## config.mk

```make
export PLATFORM = asap7
export DESIGN_NAME = seg_scan_ctrl
export DESIGN_NICKNAME = d
export VERILOG_FILES = /design/src/rtl/seg_scan_ctrl.sv
export SDC_FILE = /design/constraint.sdc
export NUM_CORES = 1
export LEC_CHECK = 0
export ABC_AREA = 1
export BUFFER_PORTS_ARGS = -buffer_cell BUFx3_ASAP7_75t_R
export CORE_MARGIN = 1
export CORE_UTILIZATION = 40
export CORNER = WC
export DETAILED_ROUTE_END_ITERATION = 6
export PLACE_DENSITY = 0.57
export SYNTH_ARGS = -nofsm -noshare
export SYNTH_HDL_FRONTEND = slang
export SYNTH_SLANG_ARGS = --single-unit
```

## constraint.sdc

```tcl
# times in ps, capacitances in fF
create_clock -name clk -period 1180 [get_ports clk]
set_input_delay 59 -clock clk [delete_from_list [all_inputs] [get_ports clk]]
set_output_delay 59 -clock clk [all_outputs]
set_load 5 [all_outputs]
```

## src/rtl/seg_scan_ctrl.sv

```systemverilog
`default_nettype none
// ============================================================================
// Module      : seg_scan_ctrl
// Description : Upstream driver for a 4-digit seven-segment display stage.
//               A programmable prescaler advances a 2-bit digit-scan index.
//               New display words from a CPU producer arrive through a
//               valid/ready handshake into a one-entry shadow buffer. The
//               word is committed to disp_num only at a frame boundary, so
//               the display never tears mid-frame.
// Ports       : clk        - system clock, rising edge
//               clr        - asynchronous active-low reset
//               ld_valid   - producer offers ld_data this cycle
//               ld_data    - 32-bit word to display
//               ld_ready   - shadow buffer empty (registered)
//               hold       - freeze prescaler and scan index
//               disp_num   - committed display word (registered)
//               Scanning   - digit index 0..3 (registered)
//               frame_tick - one-cycle pulse when Scanning wraps 3->0
// Revision    : 1.0 - initial release
// ============================================================================
module seg_scan_ctrl #(
  parameter int          SCAN_DIV = 50000,
  parameter logic [31:0] INIT_VAL = 32'h0000_0000
) (
  input  logic        clk,
  input  logic        clr,
  input  logic        ld_valid,
  input  logic [31:0] ld_data,
  output logic        ld_ready,
  input  logic        hold,
  output logic [31:0] disp_num,
  output logic [1:0]  Scanning,
  output logic        frame_tick
);

  // $clog2(1) is 0, so the divider counter is kept at least one bit wide.
  localparam int               DIV_W   = (SCAN_DIV > 1) ? $clog2(SCAN_DIV) : 1;
  localparam logic [DIV_W-1:0] DIV_MAX = DIV_W'(SCAN_DIV - 1);

  logic [DIV_W-1:0] div_cnt_q, div_cnt_d;
  logic [1:0]       scan_q, scan_d;
  logic             tick_q, tick_d;
  logic [31:0]      disp_q, disp_d;
  logic [31:0]      shadow_q, shadow_d;
  logic             pend_q, pend_d;

  logic             w_step;
  logic             w_boundary;
  logic             w_accept;
  logic             w_commit;

  assign w_step     = (div_cnt_q == DIV_MAX) & ~hold;
  assign w_boundary = w_step & (scan_q == 2'd3);
  // Ready comes straight from pend_q, so accept never feeds back into ready.
  assign w_accept   = ld_valid & ~pend_q;
  assign w_commit   = w_boundary & pend_q;

  // ---------------------------------------------------------------------------
  // State register
  // ---------------------------------------------------------------------------
  always_ff @(posedge clk or negedge clr) begin
    if (!clr) begin
      div_cnt_q <= '0;
      scan_q    <= 2'd0;
      tick_q    <= 1'b0;
      disp_q    <= INIT_VAL;
      shadow_q  <= 32'h0;
      pend_q    <= 1'b0;
    end else begin
      div_cnt_q <= div_cnt_d;
      scan_q    <= scan_d;
      tick_q    <= tick_d;
      disp_q    <= disp_d;
      shadow_q  <= shadow_d;
      pend_q    <= pend_d;
    end
  end

  // ---------------------------------------------------------------------------
  // Prescaler and scan index
  // ---------------------------------------------------------------------------
  always_comb begin
    div_cnt_d = div_cnt_q;
    scan_d    = scan_q;
    if (!hold) begin
      if (div_cnt_q == DIV_MAX) begin
        div_cnt_d = '0;
        scan_d    = scan_q + 2'd1;
      end else begin
        div_cnt_d = div_cnt_q + DIV_W'(1);
      end
    end
  end

  // Boundary already excludes hold, so the pulse is suppressed while frozen.
  always_comb begin
    tick_d = w_boundary;
  end

  // ---------------------------------------------------------------------------
  // Shadow buffer and commit
  // ---------------------------------------------------------------------------
  // Accept and commit are mutually exclusive: accept needs pend_q=0, commit
  // needs pend_q=1. An accept on a boundary edge therefore only fills the
  // shadow; there is no bypass to the display word.
  always_comb begin
    disp_d   = disp_q;
    shadow_d = shadow_q;
    pend_d   = pend_q;
    if (w_commit) begin
      disp_d = shadow_q;
      pend_d = 1'b0;
    end
    if (w_accept) begin
      shadow_d = ld_data;
      pend_d   = 1'b1;
    end
  end

  // ---------------------------------------------------------------------------
  // Outputs
  // ---------------------------------------------------------------------------
  always_comb begin
    ld_ready   = ~pend_q;
    disp_num   = disp_q;
    Scanning   = scan_q;
    frame_tick = tick_q;
  end

endmodule
`default_nettype wire

```

## asap7_excerpts/config.mk

```make
# Excerpt of asap7/config.mk
# A value set with ?= is a default, which the design's own settings replace.
export DONT_USE_CELLS          = *x1p*_ASAP7* *xp*_ASAP7*
export DONT_USE_CELLS          += SDF* ICG*
export PLACE_DENSITY ?= 0.60
export MIN_ROUTING_LAYER       ?= M2
export MIN_CLK_ROUTING_LAYER   ?= M4
export MAX_ROUTING_LAYER       ?= M7
```

## asap7_excerpts/tech.lef

```lef
# Excerpt of asap7/lef/asap7_tech_1x_201209.lef
LAYER M2
  TYPE ROUTING ;
  DIRECTION HORIZONTAL ;
  WIDTH 0.018 ;
  PITCH 0.045 0.036 ;
END M2
LAYER M3
  TYPE ROUTING ;
  DIRECTION VERTICAL ;
  PITCH 0.036 ;
  WIDTH 0.018 ;
END M3
LAYER M4
  TYPE ROUTING ;
  DIRECTION HORIZONTAL ;
  PITCH 0.048 ;
  WIDTH 0.024 ;
END M4
LAYER M5
  TYPE ROUTING ;
  DIRECTION VERTICAL ;
  PITCH 0.048 ;
  WIDTH 0.024 ;
END M5
LAYER M6
  TYPE ROUTING ;
  DIRECTION HORIZONTAL ;
  PITCH 0.064 ;
  WIDTH 0.032 ;
END M6
LAYER M7
  TYPE ROUTING ;
  DIRECTION VERTICAL ;
  PITCH 0.064 ;
  WIDTH 0.032 ;
  TYPE ROUTING ;
  DIRECTION VERTICAL ;
END M7
# Excerpt of asap7/lef/asap7sc7p5t_28_R_1x_220121a.lef
SITE asap7sc7p5t
  CLASS CORE ;
  SIZE 0.054 BY 0.270 ;
END asap7sc7p5t
```

## asap7_excerpts/setRC.tcl

```tcl
# Excerpt of asap7/setRC.tcl
# kohm/um and fF/um, for estimates until the routed wires are extracted.
set_layer_rc -layer M2 -resistance 4.62311E-02 -capacitance 1.84542E-01
set_layer_rc -layer M3 -resistance 3.63251E-02 -capacitance 1.53955E-01
set_layer_rc -layer M4 -resistance 2.03083E-02 -capacitance 1.89434E-01
set_layer_rc -layer M5 -resistance 1.93005E-02 -capacitance 1.71593E-01
set_layer_rc -layer M6 -resistance 1.18619E-02 -capacitance 1.76146E-01
set_layer_rc -layer M7 -resistance 1.25311E-02 -capacitance 1.47030E-01
set_wire_rc -signal -resistance 3.23151E-02 -capacitance 1.73323E-01
set_wire_rc -clock -resistance 5.13971E-02 -capacitance 1.44549E-01
```

## asap7_excerpts/cells.lib

```liberty
/* An excerpt, not the whole library; the values are those that the flow read. It holds, for a
   selection of cell families, the type with the most total area after synthesis of run 1. It also
   covers part of the worst setup path after layout of run 1. Delay tables are given for some arcs
   of that path. The other tables are samples, cut to their first index points. Units and nominal
   conditions, the same in each file, are given once. Other cells, attributes and tables are
   omitted. */
/* asap7/lib/NLDM/asap7sc7p5t_AO_RVT_SS_nldm_211120.lib.gz */
library (asap7sc7p5t_AO_RVT_SS_nldm_211120) {
  delay_model : table_lookup;
  capacitive_load_unit (1,ff);
  leakage_power_unit : "1pW";
  time_unit : "1ps";
  voltage_unit : "1V";
  nom_temperature : 100;
  nom_voltage : 0.63;
  operating_conditions (PVT_0P63V_100C) {
    process : 1;
    temperature : 100;
    voltage : 0.63;
  }
  cell (AOI21x1_ASAP7_75t_R) {
    area : 0.11664;
    leakage_power () {
      value : 1808.77;
    }
    pin (Y) {
      direction : output;
      function : "(!A1 * !B) + (!A2 * !B)";
      max_capacitance : 23.04;
    }
    pin (A1) {
      direction : input;
      capacitance : 1.02945;
    }
    pin (A2) {
      direction : input;
      capacitance : 0.885352;
    }
    pin (B) {
      direction : input;
      capacitance : 1.06635;
    }
  }
}
/* asap7/lib/NLDM/asap7sc7p5t_INVBUF_RVT_SS_nldm_220122.lib.gz */
library (asap7sc7p5t_INVBUF_RVT_SS_nldm_211120) {
  lu_table_template (delay_template_7x7_x1) {
    variable_1 : input_net_transition;
    variable_2 : total_output_net_capacitance;
  }
  cell (BUFx3_ASAP7_75t_R) {
    area : 0.08748;
    pin (Y) {
      direction : output;
      function : "A";
      max_capacitance : 92.16;
      timing () {
        related_pin : "A";
        timing_sense : positive_unate;
        timing_type : combinational;
        cell_rise (delay_template_7x7_x1) {
          index_1 ("5, 10, 20, 40, 80, 160, 320");
          index_2 ("1.44, 2.88, 5.76, 11.52, 23.04, 46.08, 92.16");
          values ( \
            "21.6123, 25.3873, 32.0785, 44.7256, 69.5331, 118.873, 217.384", \
            "23.3848, 27.1437, 33.8478, 46.5008, 71.3093, 120.657, 219.173", \
            "27.1431, 30.8771, 37.5719, 50.2205, 75.0318, 124.384, 222.905", \
            "33.8486, 37.6256, 44.2903, 56.9299, 81.7746, 131.14, 229.669", \
            "43.5504, 47.4832, 54.324, 67.0602, 91.8163, 141.166, 239.709", \
            "57.0291, 61.3566, 68.4197, 81.1013, 105.991, 155.123, 253.688", \
            "75.1665, 80.082, 87.7301, 100.672, 125.284, 174.562, 273.628" \
          );
        }
      }
    }
    pin (A) {
      direction : input;
      capacitance : 0.587707;
    }
  }
}
/* asap7/lib/NLDM/asap7sc7p5t_SEQ_RVT_SS_nldm_220123.lib */
library (asap7sc7p5t_SEQ_RVT_SS_nldm_220123) {
  lu_table_template (delay_template_7x7) {
    variable_1 : input_net_transition;
    variable_2 : total_output_net_capacitance;
  }
  power_lut_template (passive_power_template_7x1) {
    variable_1 : input_transition_time;
  }
  cell (DFFASRHQNx1_ASAP7_75t_R) {
    area : 0.37908;
    leakage_power () {
      value : 4004.39;
    }
    pin (QN) {
      direction : output;
      function : "IQN";
      max_capacitance : 46.08;
      timing () {
        related_pin : "CLK";
        timing_sense : non_unate;
        timing_type : rising_edge;
        cell_rise (delay_template_7x7) {
          index_1 ("5, 10, 20, 40, 80, 160, 320");
          index_2 ("0.72, 1.44, 2.88, 5.76, 11.52, 23.04, 46.08");
          values ( \
            "75.4111, 83.5419, 97.0244, 119.339, 158.132, 232.379, 380.235", \
            "77.2531, 85.3986, 98.8772, 121.191, 159.987, 234.236, 382.081", \
            "80.9714, 89.1247, 102.605, 124.919, 163.711, 237.961, 385.814", \
            "87.9139, 96.0466, 109.524, 131.846, 170.7, 245.036, 392.446", \
            "98.813, 106.946, 120.426, 142.748, 181.592, 255.913, 403.476", \
            "114.235, 122.371, 135.837, 158.144, 196.988, 271.286, 418.959", \
            "135.732, 143.872, 157.338, 179.663, 218.5, 292.651, 440.443" \
          );
        }
      }
    }
    pin (CLK) {
      direction : input;
      capacitance : 0.433982;
      internal_power () {
        when : "(!D * !RESETN * !SETN * !QN)";
        rise_power (passive_power_template_7x1) {
          index_1 ("5, 10, 20");
          values ( \
            "0.212268, 0.210696, 0.208206" \
          );
        }
      }
    }
    pin (D) {
      direction : input;
      capacitance : 0.527811;
    }
    pin (RESETN) {
      direction : input;
      capacitance : 0.704025;
    }
    pin (SETN) {
      direction : input;
      capacitance : 1.02641;
    }
    ff (IQN,IQNN) {
      clear : "!SETN";
      clocked_on : "CLK";
      next_state : "!D";
      preset : "!RESETN";
    }
  }
}
/* asap7/lib/NLDM/asap7sc7p5t_SIMPLE_RVT_SS_nldm_211120.lib.gz */
library (asap7sc7p5t_SIMPLE_RVT_SS_nldm_211120) {
  lu_table_template (delay_template_7x7_x1) {
    variable_1 : input_net_transition;
    variable_2 : total_output_net_capacitance;
  }
  power_lut_template (power_template_7x7_x1) {
    variable_1 : input_transition_time;
    variable_2 : total_output_net_capacitance;
  }
  cell (NOR2x2_ASAP7_75t_R) {
    area : 0.1458;
    pin (Y) {
      direction : output;
      function : "(!A * !B)";
      max_capacitance : 92.16;
      timing () {
        related_pin : "B";
        timing_sense : negative_unate;
        timing_type : combinational;
        cell_rise (delay_template_7x7_x1) {
          index_1 ("5, 10, 20, 40, 80, 160, 320");
          index_2 ("1.44, 2.88, 5.76, 11.52, 23.04, 46.08, 92.16");
          values ( \
            "12.3459, 17.1051, 26.3921, 44.7847, 81.5403, 154.86, 301.297", \
            "13.7736, 18.5848, 27.926, 46.3576, 82.9721, 156.307, 302.844", \
            "16.6781, 21.4803, 30.8185, 49.2726, 85.8668, 159.17, 305.61", \
            "20.7427, 27.0768, 37.1449, 55.6709, 92.3044, 165.312, 311.849", \
            "25.6614, 34.1829, 47.7069, 68.4338, 105.231, 178.364, 324.004", \
            "31.064, 42.6619, 60.8391, 88.4123, 131.155, 204.422, 350.074", \
            "36.9558, 51.8464, 76.2493, 112.993, 170.197, 256.391, 402.976" \
          );
        }
      }
    }
    pin (A) {
      direction : input;
      capacitance : 1.81013;
    }
    pin (B) {
      direction : input;
      capacitance : 1.92722;
    }
  }
  cell (NOR3x2_ASAP7_75t_R) {
    area : 0.2916;
    leakage_power () {
      value : 3420.83;
    }
    pin (Y) {
      direction : output;
      function : "(!A * !B * !C)";
      max_capacitance : 92.16;
      internal_power () {
        related_pin : "C";
        rise_power (power_template_7x7_x1) {
          index_1 ("5, 10");
          index_2 ("1.44, 2.88");
          values ( \
            "0.905922, 0.90714", \
            "0.904758, 0.906566" \
          );
        }
      }
    }
    pin (A) {
      direction : input;
      capacitance : 2.50344;
    }
    pin (B) {
      direction : input;
      capacitance : 2.43679;
    }
    pin (C) {
      direction : input;
      capacitance : 2.24021;
    }
  }
}
```

# --- Word level (Yosys, flattened, before mapping) ---
# Index checks and enable logic that the tools add are counted.
# Widths: inputs -> output; s select.
word_totals:
  reg_bits: 84
  latchBits: 0
  ramBits: 0
  rom_bits: 0
  input_bits: 36
  out_inout_bits: 36
  n_memories: 0
op_classes:
  addsub: 2
  n_mul: 0
  n_div: 0
  order_cmp: 0
  n_eq_ne: 2
  n_shift: 0
  muxes: 3
  n_bitwise: 6
  reduce_logical: 2
ops:
  columns: ["operator", "n"]
  rows:
  - ["$add 16x1->16 const B", 1]
  - ["$eq 16x16->1 const B", 1]
  - ["$mux 16", 1]
  - ["$and 1x1->1", 4]
  - ["$add 2x1->2 const B", 1]
  - ["$eq 2x2->1 const B", 1]
  - ["$mux 1", 2]
  - ["$not 1->1", 2]
  - ["$reduce_and 2->1", 1]
  - ["$reduce_bool 2->1", 1]

# --- Depth between registers and ports, before layout ---
# Gate-level depths: netlist of run 1.
depth:
  depth_word: 6
  ltp_mapped: 9
  ltp_nobuf: 8

# --- Least setup slack after synthesis of run 1 ---
# Ideal clock, no wire load.
synth_timing:
  kind: "register to register"
  start: "register pend_q"
  end: "register disp_q[10] (netlist: disp_num[10])"
  setup_ps: 36.5
  arrival_ps: 377.5
  required_time_ps: 1143.5
  slack_ps: 766.0
  path_stages_with_launch: 6
  synth_period_minus_slack_ps: 414.0
  path_cell_list: "DFFASRHQNx1 > BUFx2 > INVx1 > BUFx2 > AOI21x1 > NOR2x2"
synth_between:
  elab_chain_cells: 1
synth_lines:
  columns: ["element", "line_no", "text"]
  rows:
  - ["start: declaration", "45", "logic pend_q, pend_d;"]
  - ["start signal: assignment", "75", "pend_q <= pend_d;"]
  - ["$and 1x1->1", "56", "assign w_commit = w_boundary & pend_q;"]
  - ["end signal: assignment", "73", "disp_q <= disp_d;"]
  - ["end: declaration", "43", "logic [31:0] disp_q, disp_d;"]
# No other way between the ends.
# A chain may end at the register's enable or synchronous reset.

# --- Worst setup path in the final report of run 1 ---
layout_timing:
  start: "register div_cnt_q[0]"
  end: "register disp_q[14] (netlist: disp_num[14])"
layout_between:
  elab_chain_cells: 4
layout_lines:
  columns: ["element", "line_no", "text"]
  rows:
  - ["start: declaration", "40", "logic [DIV_W-1:0] div_cnt_q, div_cnt_d;"]
  - ["start signal: assignment", "70", "div_cnt_q <= div_cnt_d;"]
  - ["$eq 16x16->1", "52", "assign w_step = (div_cnt_q == DIV_MAX) & ~hold;"]
  - ["$and 1x1->1", "52", null]
  - ["$and 1x1->1", "53", "assign w_boundary = w_step & (scan_q == 2'd3);"]
  - ["$and 1x1->1", "56", null]
# No other way between the ends.

# --- The excerpt's cells in the synthesized netlist of run 1 ---
synth_cell_usage:
  columns: ["cell_type", "n", "total_area_um2"]
  rows:
  - ["DFFASRHQNx1", 84, 31.843]
  - ["NOR3x2", 30, 8.748]
  - ["NOR2x2", 34, 4.957]
  - ["AOI21x1", 35, 4.082]
  - ["BUFx3", 3, 0.262]
  - ["other types (21)", 260, 21.476]
  - ["total", 446, 71.369]

# --- Worst setup path after layout of run 1, arc by arc ---
# Extracted parasitics: loads include the wires, and delays are computed at the effective capacitance, not at the whole load.
layout_launch:
  kind: "register to register"
  launch_clock_arrival_ps: 95.8
layout_arcs:
  columns: ["cell_type", "arc", "edge_in_out", "wire_delay_in_ps", "input_transition_ps", "fanout", "output_load_fF", "arc_delay_ps"]
  rows:
  - ["DFFASRHQNx1", "CLK->QN", "rise->rise", 0.0, 40.9, 3, 3.61, 115.3]
  - ["NOR2x2", "A->Y", "rise->fall", 0.2, 73.6, 2, 2.40, 34.9]
  - ["NAND2x2", "A->Y", "fall->rise", 0.2, 33.6, 3, 4.56, 35.4]
  - ["NOR3x2", "B->Y", "rise->fall", 0.6, 45.9, 2, 4.71, 37.5]
  - ["NAND3x2", "A->Y", "fall->rise", 0.4, 44.4, 11, 23.42, 97.0]
  - ["BUFx3", "A->Y", "rise->rise", 3.8, 197.5, 19, 47.98, 157.5]
  - ["NOR3x2", "A->Y", "rise->fall", 12.9, 254.5, 1, 2.08, 58.9]
  - ["NOR2x2", "B->Y", "fall->rise", 0.2, 62.3, 1, 0.82, 20.2]
layout_path_end:
  arrival_ps: 671.1
  required_time_ps: 1246.8
  slack_ps: 575.7

==> out/qor.txt, run 1 <==
Max Cap Viol = 0
total number of vias = 4422
commonest non-fill, non-tap cell in the layout = INVx1
Worst setup endpoint = disp_num[14]
port bufs = 71
Critical Path End Type = flop
Yosys cell types = 26
Syn Inst Count = 446
Post-Syn Area per Cell = 0.1600 um2
Startpoint Class = flop
clock root buffer = BUFx4
Die Area = 235.8 um2
Vias per Instance = 6.058
drt first-iter violations = 75
minimum clock period after layout = 604.3 ps
GRT Util Overall = 7.080%
Die Wd = 15.36 um
origin of the critical flop-to-flop path = div_cnt_q[0]
drt wl/cell = 1.784 um
Skew-Pair Late Insertion Delay = 97 ps
TritonRoute pass-1 iters = 3
I/O pins = 72
Worst EP arrival = 671 ps
CTS Buf Count = 9
row count = 49
Crit. Startpoint = div_cnt_q[0]
routed wire length = 1302 um
Tcrit/Tclk final = 51.21%
DRC = 0
Clock Sinks = 84
largest net degree at the start of global routing = 51
DP Cell Count = 681
CTS Buffer Depth = 2
peak supply drop = 0.5046 mV
leakage = 1017 nW
cells on worst reg2reg path = 7
gr ovfl total = 0
CTS clk-pin slew, worst paths = 41 ps
H-tree depth = 3
r2r endpoint = disp_num[14]
vias in the first global route = 4254
critical path type = flop to flop
Worst-Margin Slew = 254.7 ps
Synth Warn # = 1
worst-path fanout max = 19
CTS tree = done
n_diodes = 0
top-area cell type share of the netlist area = 44.62%
Final Hold Fails = 0
leading cell types in the layout, fill and taps excluded = INVx1 (86), DFFASRHQNx1 (84), TIEHIx1 (84)
gp weighted congestion = 0.5282
DP HPWL = 877.2 um
final setup vio count = 0
post-synthesis sequential area ratio = 44.62%
Initial Util = 40.61%
fin cells = 730
Final ANT Viol Nets = 0
Slew Limit Fails = 0
Core Area = 175.7 um2
RSZ-0062 raised after global routing = no
fmax = 1655 MHz
Worst R2R Setup Slack = 576 ps
area leader, netlist = DFFASRHQNx1
power density over the cells = 1464 nW/um2
global-route wire length before repair = 2081 um
skew final = 7.154 ps
outcome = finished, final reports clean
nets = 663
Hold/Removal Path Class = input port to flop
post-synthesis register bit count = 84
Die H = 15.36 um
largest cells by area after synthesis = DFFASRHQNx1 (45%), NOR3x2 (12%), NOR2x2 (6.9%), AOI21x1 (5.7%), INVx1 (5.4%)
synthesized area = 71.37 um2
aggregate negative setup slack = 0 ps
Critical Path RT = 1247 ps
synthesis-to-layout area growth = 20.80%
Slew headroom = 20.42%
share of post-route cells with drive strength above 1 = 35.76%
[worst min path at each step]
| stage | start | end | slack [ps] | cells after the start |
|---|---|---|---|---|
| finish | ld_data[14] | shadow_q[14] | 10 | 3 |
| global route | ld_data[14] | shadow_q[14] | 1 | 3 |
| CTS | ld_data[13] | shadow_q[13] | 0.08 | 3 |
| detailed placement | disp_num[24] | disp_num[24] | 103 | 3 |
| global placement | disp_num[24] | disp_num[24] | 103 | 3 |
| floorplan | clr | Scanning[0] | 31 | 0 |
[layout make-up]
| cell class | count | area [um2] |
|---|---|---|
| clock buffer | 11 | 1.327 |
| clock inverter | 5 | 0.6998 |
| fill | 904 | 89.54 |
| inverter | 91 | 4.068 |
| multi-input combinational | 247 | 32.60 |
| sequential | 84 | 31.84 |
| tap | 98 | 2.858 |
| tie | 84 | 3.674 |
| timing repair buffer | 110 | 9.142 |
[timing repair]
item / CTS / global route
gates resized for setup: 0 / 0
setup buffers: 0 / 0
hold endpoints to repair: 40 / 20
hold buffers: 13 / 20
[critical path, cell delays in order (launching register included)]
cell and delay, ps:
DFFASRHQNx1 115, NOR2x2 35, NAND2x2 35, NOR3x2 38
NAND3x2 97, BUFx3 158, NOR3x2 59, NOR2x2 20
[synth_stat cells]
cell          n
NOR3x2       30
OAI21x1       1
AND3x4        1
NAND3x1       1
NOR2x2       34
TIEHIx1       1
BUFx12f       6
AND2x2       11
NAND3x2       1
NOR2x1       18
NAND2x2       6
BUFx2        14
INVx2         3
NOR3x1        5
INVx1        88
OA21x2        3
NAND2x1      10
AOI21x1      35
AND4x1        2
BUFx3         3
AND3x1       42
AND2x4        2
AND5x1        1
XOR2x2        7
DFFASRHQNx1  84
AO21x1       37
[per-layer routing]
layer	global-route usage, %	wire length [um]
M2	16.14	530
M3	13.71	631
M4	2.658	90
M5	2.285	50
M6	0	0
M7	0	0
[per-stage QoR]
step                      area [um2]  util [%]  total power [mW]  hold WS (ps)  worst slack (ps)
after global placement         81.78     46.53           0.08242         102.8             588.3
after detailed placement       81.78     46.53           0.08260         103.0             579.7
after CTS                      84.75     48.22            0.1263       0.07673             574.1
after floorplan                75.00         -           0.07717         30.75             766.0
final                          86.21     49.05            0.1262         9.803             575.7
after global routing           86.21     49.05            0.1310         1.163             542.5
[state kept, by name, indices dropped and copies added (netlist names)]
register,count
frame_tick,1
Scanning,2
shadow_q,32
div_cnt_q,16
pend_q,1
disp_num,32
[logic make-up after synthesis]
| group | share of synthesized area, % |
|---|---|
| AND/OR/NAND/NOR | 33.26 |
| buffers and inverters | 9.642 |
| flip-flops | 44.62 |
| AO/OA/AOI/OAI | 10.85 |
| XOR/XNOR | 1.573 |
| other | 0.06129 |
[where the power goes]
part	total (mW)	internal (mW)	switching [mW]	leakage, nW
clock network	0.0435	0.0184	0.0250	31.6
logic	0.0282	0.0125	0.0149	815
registers	0.0546	0.0502	0.00415	170
total	0.126	0.0811	0.0441	1020
(Power assumes the default switching activity.)
==> run 2: changes to the inputs <==
Clock period 1180 ps to 556 ps, I/O delays scaled along.
==> run 2 against run 1 <==
  * The flow now finishes with violations (negative hold slack)
  * Sequential cell count stayed put
  * Global-route usage is 0.098 points higher
  * Final cell count is 4.1% higher
  * First-iteration DRC count is 2.7% higher
  * Total power is 110% higher
  * Worst hold slack worse by 19 ps
  * Routed wire length is 2.2% higher
  * Clock power is 110% higher
  * Non-clock buffer count is 30 higher
  * Largest power group unchanged
  * Via count is 2.6% higher
==> out/qor.txt, run 2 (synthesized netlist as in run 1, its figures left out) <==
final setup vio count = 0 (unchanged)
largest net degree at the start of global routing = 65 (+27%)
critical path type = flop to output pin
Die Area = 235.8 um2 (unchanged)
# hold bufs at CTS = 38 (+25)
Worst-Margin Slew = 283.6 ps (+28.89 ps)
Tcrit/Tclk final = 85.20%
worst-path fanout max = 56 (+37)
global-route wire length before repair = 2146 um (+3.1%)
Slew Limit Fails = 0 (unchanged)
synthesis-to-layout area growth = 23.76%
cells along the critical path = BUFx6f > BUFx3
Skew-Pair Late Insertion Delay = 93 ps (-4 ps)
Worst path slowest cell = BUFx6f
M3 Routed Length = 672 um (+6.5%)
CTS Buffer Depth = 2 (unchanged)
row count = 49 (unchanged)
Critical Path RT = 528 ps (-719 ps)
minimum clock period after layout = 473.7 ps
post-route cell area = 88.33 um2 (+2.5%)
outcome = complete, but fails checks
CP peak stage delay = 119 ps (-39 ps)
Clock Sinks = 84 (unchanged)
RSZ-0062 raised after global routing = no
drt first-iter violations = 77 (+2.7%)
skew final = 6.825 ps (-0.3289 ps)
WL M4 = 79 um (-12%)
total number of vias = 4539 (+2.6%)
Slew headroom = 11.39% (-9.0 points)
commonest non-fill, non-tap cell in the layout = INVx1
Max Cap Viol = 0 (unchanged)
cts repair resizes = 0 (unchanged)
gr ovfl total = 0 (unchanged)
gp weighted congestion = 0.5296 (+0.27%)
leakage = 1056 nW (+3.8%)
n_diodes = 0 (unchanged)
worst hold slack = -8.765 ps (-18.57 ps)
leading cell types in the layout, fill and taps excluded = INVx1 (86), DFFASRHQNx1 (84), TIEHIx1 (84)
clock root buffer = BUFx4
Die Wd = 15.36 um (unchanged)
routed wire length = 1331 um (+2.2%)
Die H = 15.36 um (unchanged)
Core Area = 175.7 um2 (unchanged)
GRT Util Overall = 7.178% (+0.098 points)
wl on M2 = 535 um (+0.94%)
failing checks = negative hold slack
fmax = 2111 MHz
TritonRoute pass-1 iters = 3 (unchanged)
Startpoint Class = flop
Initial Util = 40.61% (unchanged)
CTS Buf Count = 9 (unchanged)
H-tree depth = 3 (unchanged)
Vias per Instance = 5.972 (-1.4%)
vias in the first global route = 4410 (+3.7%)
I/O pins = 72 (unchanged)
Placed Area = 82.30 um2 (+0.64%)
share of post-route cells with drive strength above 1 = 38.67% (+2.9 points)
Worst EP arrival = 446 ps (-225 ps)
drt wl/cell = 1.751 um (-1.8%)
power density over the cells = 3035 nW/um2 (+110%)
port bufs = 71 (unchanged)
nets = 693 (+4.5%)
peak supply drop = 1.008 mV (+100%)
DRC = 0 (unchanged)
Final Hold Fails = 8 (+8)
post-CTS setup repair buffer count = 0 (unchanged)
Hold/Removal Path Class = input port to asynchronous set/reset pin
aggregate negative setup slack = 0 ps (unchanged)
Final ANT Viol Nets = 0 (unchanged)
Critical Path End Type = output pin
CTS clk-pin slew, worst paths = 37 ps (-4 ps)
DP HPWL = 907.6 um (+3.5%)
CTS tree = done
run 2: worst paths after layout:
check                        startpoint      endpoint  slack, ps  cells past startpoint
min in group clk             ld_data[0]   shadow_q[0]          6                      4
max                              pend_q      ld_ready         82                      2
min                                 clr   shadow_q[0]         -9                      2
max in group asynchronous           clr  div_cnt_q[8]        395                      3
min reg2reg                disp_num[11]  disp_num[11]        105                      3
max reg2reg                div_cnt_q[0]  disp_num[10]         90                      7
run 2: layout make-up:
| type | count | area, um2 |
|---|---|---|
| fill | 890 | 87.42 |
| multi-input combinational | 247 | 32.60 |
| inverter | 91 | 4.068 |
| tie | 84 | 3.674 |
| sequential | 84 | 31.84 |
| timing repair buffer | 140 | 11.49 |
| tap | 98 | 2.858 |
| clock buffer | 16 | 1.793 |
run 2: worst max-delay path, delay by kind of cell (launching register included):
family                 cells  cell delay (ps)
buffers and inverters      2              198
flip-flops                 1              118
run 2: report_power, final:
group          internal, mW  switching [mW]  total, mW
clock                0.0447          0.0459     0.0907
sequential            0.107         0.00922      0.116
combinational        0.0282          0.0321     0.0612
run 2: metal layers:
layer / part of all wire, % / vias to the layer above / track usage, %
M3: 50 / 188 / 14.47
M7: 0 / - / 0
M4: 5.9 / 50 / 1.687
M5: 3.3 / 0 / 2.409
M6: 0 / 0 / 0
M2: 40 / 2604 / 16.54
M1: - / 1697 / -
run 2: through the flow:
stage / utilization (%) / instances / worst slack [ps] / power [mW]
global route: 50.26 / 760 / 64.96 / 0.2779
CTS: 49.43 / 740 / 89.21 / 0.2676
floorplan: - / 529 / 142.0 / 0.1628
global placement: 46.83 / 686 / 97.00 / 0.1741
detailed placement: 46.83 / 686 / 94.53 / 0.1746
finish: 50.26 / 760 / 82.27 / 0.2681
==> run 3: changes to the inputs <==
==> constraint.sdc (replaced) <==
# times in ps, capacitances in fF
create_clock -name clk -period 556 [get_ports clk]
set_input_delay 111.2 -clock clk [delete_from_list [all_inputs] [get_ports clk]]
set_output_delay 111.2 -clock clk [all_outputs]
set_load 5 [all_outputs]
==> run 3 against run 2 <==
  * The run now ends clean
  * Final cell count fell by 7.6%
  * Cell area fell by 4.3%
  * Critical path depth stayed put
  * Core utilization is 2.1 points lower
  * Critical endpoint unchanged
  * Largest power group unchanged
  * Highest routed layer unchanged
==> out/qor.txt, run 3 (synthesized netlist as in run 1, its figures left out) <==
outcome = finished, final reports clean
Die Area = 235.8 um2 (unchanged)
Die Wd = 15.36 um (unchanged)
Die H = 15.36 um (unchanged)
vias in the first global route = 4197 (-4.8%)
clock root buffer = BUFx4
Critical Path RT = 445 ps (-83 ps)
post-CTS setup repair buffer count = 0 (unchanged)
Startpoint Class = flop
routed wire length = 1270 um (-4.6%)
Worst EP arrival = 410 ps (-36 ps)
gp weighted congestion = 0.5411 (+2.2%)
power share of the clock group = 36.6% (+2.8 points)
H-tree depth = 3 (unchanged)
skew final = 7.189 ps (+0.3643 ps)
RSZ-0062 raised after global routing = no
Core Area = 175.7 um2 (unchanged)
leakage = 1017 nW (-3.7%)
M3 Routed Length = 598 um (-11%)
DP HPWL = 901 um (-0.73%)
power density over the cells = 3210 nW/um2 (+5.8%)
GRT Util Overall = 6.999% (-0.18 points)
post-route cell area = 84.55 um2 (-4.3%)
n_diodes = 0 (unchanged)
share of post-route cells with drive strength above 1 = 32.78% (-5.9 points)
Clock Sinks = 84 (unchanged)
Placed Area = 82.54 um2 (+0.28%)
drt wl/cell = 1.809 um (+3.3%)
CTS tree = done
Initial Util = 40.61% (unchanged)
TritonRoute pass-1 iters = 4 (+1)
Final Hold Fails = 0 (-8)
nets = 635 (-8.4%)
gr ovfl total = 0 (unchanged)
total number of vias = 4236 (-6.7%)
DP Cell Count = 686 (unchanged)
# hold bufs at CTS = 0 (-100%)
worst-path fanout max = 32 (-43%)
Hold/Removal Path Class = input port to asynchronous set/reset pin
global-route wire length before repair = 2066 um (-3.7%)
CTS Buffer Depth = 2 (unchanged)
fmax = 1919 MHz (-9.1%)
cells on worst reg2reg path = 8 (+1)
leading cell types in the layout, fill and taps excluded = INVx1 (86), DFFASRHQNx1 (84), TIEHIx1 (84)
drt first-iter violations = 78 (+1.3%)
Comb pwr share = 20.7% (-2.1 points)
I/O pins = 72 (unchanged)
CTS Buf Count = 9 (unchanged)
peak supply drop = 1.044 mV (+3.6%)
wl on M2 = 519 um (-3.0%)
Worst R2R Setup Slack = 116 ps (+26 ps)
Core Util, Final = 48.11% (-2.1 points)
final setup vio count = 0 (unchanged)
total internal power = 179.8 uW (about the same)
Sw Share = 33.37% (+0.80 points)
port bufs = 71 (unchanged)
Tcrit/Tclk final = 93.74% (+8.5 points)
largest net degree at the start of global routing = 48 (-26%)
Max Cap Viol = 0 (unchanged)
row count = 49 (unchanged)
origin of the critical flop-to-flop path = div_cnt_q[6]
CTS clk-pin slew, worst paths = 40 ps (+3 ps)
DRC = 0 (unchanged)
Vias per Instance = 6.034 (+1.0%)
aggregate negative setup slack = 0 ps (unchanged)
Worst-Margin Slew = 215.5 ps (-68.07 ps)
Net Switching = 90.56 uW (+3.7%)
Slew headroom = 32.66% (+21 points)
Slew Limit Fails = 0 (unchanged)
Skew-Pair Late Insertion Delay = 95 ps (+2 ps)
r2r endpoint = disp_num[21]
critical path type = flop to output pin
fin cells = 702 (-7.6%)
minimum clock period after layout = 521.2 ps (+47.45 ps)
commonest non-fill, non-tap cell in the layout = INVx1
Critical Path End Type = output pin
cts repair resizes = 0 (unchanged)
Final ANT Viol Nets = 0 (unchanged)
Reg power frac = 42.7% (-0.7 points)
synthesis-to-layout area growth = 18.47%
WL M4 = 98 um (+24%)
-- run 3: changes by cell type in the layout (fill, tap and decap cells not counted) --
cell    before  now
BUFx6f       1    5
BUFx3       75   71
INVx5        0    2
BUFx2       65    3
INVx3        1    2
BUFx10       2    4
BUFx8        1    0
-- run 3: how the worst max path moves through the flow --
stage	end	startpoint	cells after the start	slack, ps
final	ld_ready	pend_q	2	35
after global placement	disp_num[14]	hold	10	74
after global routing	ld_ready	pend_q	2	13
after floorplan	disp_num[10]	pend_q	5	142
after detailed placement	disp_num[21]	hold	10	68
after CTS	ld_ready	pend_q	2	33
-- run 3: stage by stage --
step | hold slack [ps] | setup WS, ps | total power [mW]
finish | 32.62 | 34.81 | 0.2714
global route | 27.40 | 13.26 | 0.2817
CTS | 32.18 | 32.57 | 0.2738
detailed placement | 106.6 | 68.22 | 0.1748
global placement | 105.0 | 74.44 | 0.1744
floorplan | 82.95 | 142.0 | 0.1628
-- run 3: power groups by stage --
stage	logic [mW]	clock network [mW]	registers, mW
after floorplan	0.0448	0	0.118
after global placement	0.0556	0	0.119
after detailed placement	0.0559	0	0.119
after CTS	0.0562	0.102	0.116
after global routing	0.0592	0.106	0.117
final	0.0562	0.0993	0.116
-- run 3: worst max-delay path, cell delays in order (launching register included) --
cell and delay (ps):
DFFASRHQNx1 121, BUFx5 112, BUFx3 67
-- run 3: layer usage --
| layer | up-vias | global-route usage, % | part of all wire [%] |
|---|---|---|---|
| M5 | 0 | 2.657 | 4.2 |
| M6 | 0 | 0 | 0 |
| M3 | 202 | 13.41 | 47 |
| M4 | 55 | 2.130 | 7.7 |
| M1 | 1584 | - | - |
| M7 | - | 0 | 0 |
| M2 | 2395 | 16.26 | 41 |
-- run 3: cell type report --
cell class / instances / area, um2
Tap cell: 98 / 2.858
Inverter: 91 / 4.068
Tie cell: 84 / 3.674
Timing Repair Buffer: 82 / 7.494
Sequential cell: 84 / 31.84
Fill cell: 908 / 91.20
Clock inverter: 3 / 0.2770
Multi-Input combinational cell: 247 / 32.60
Clock buffer: 13 / 1.735
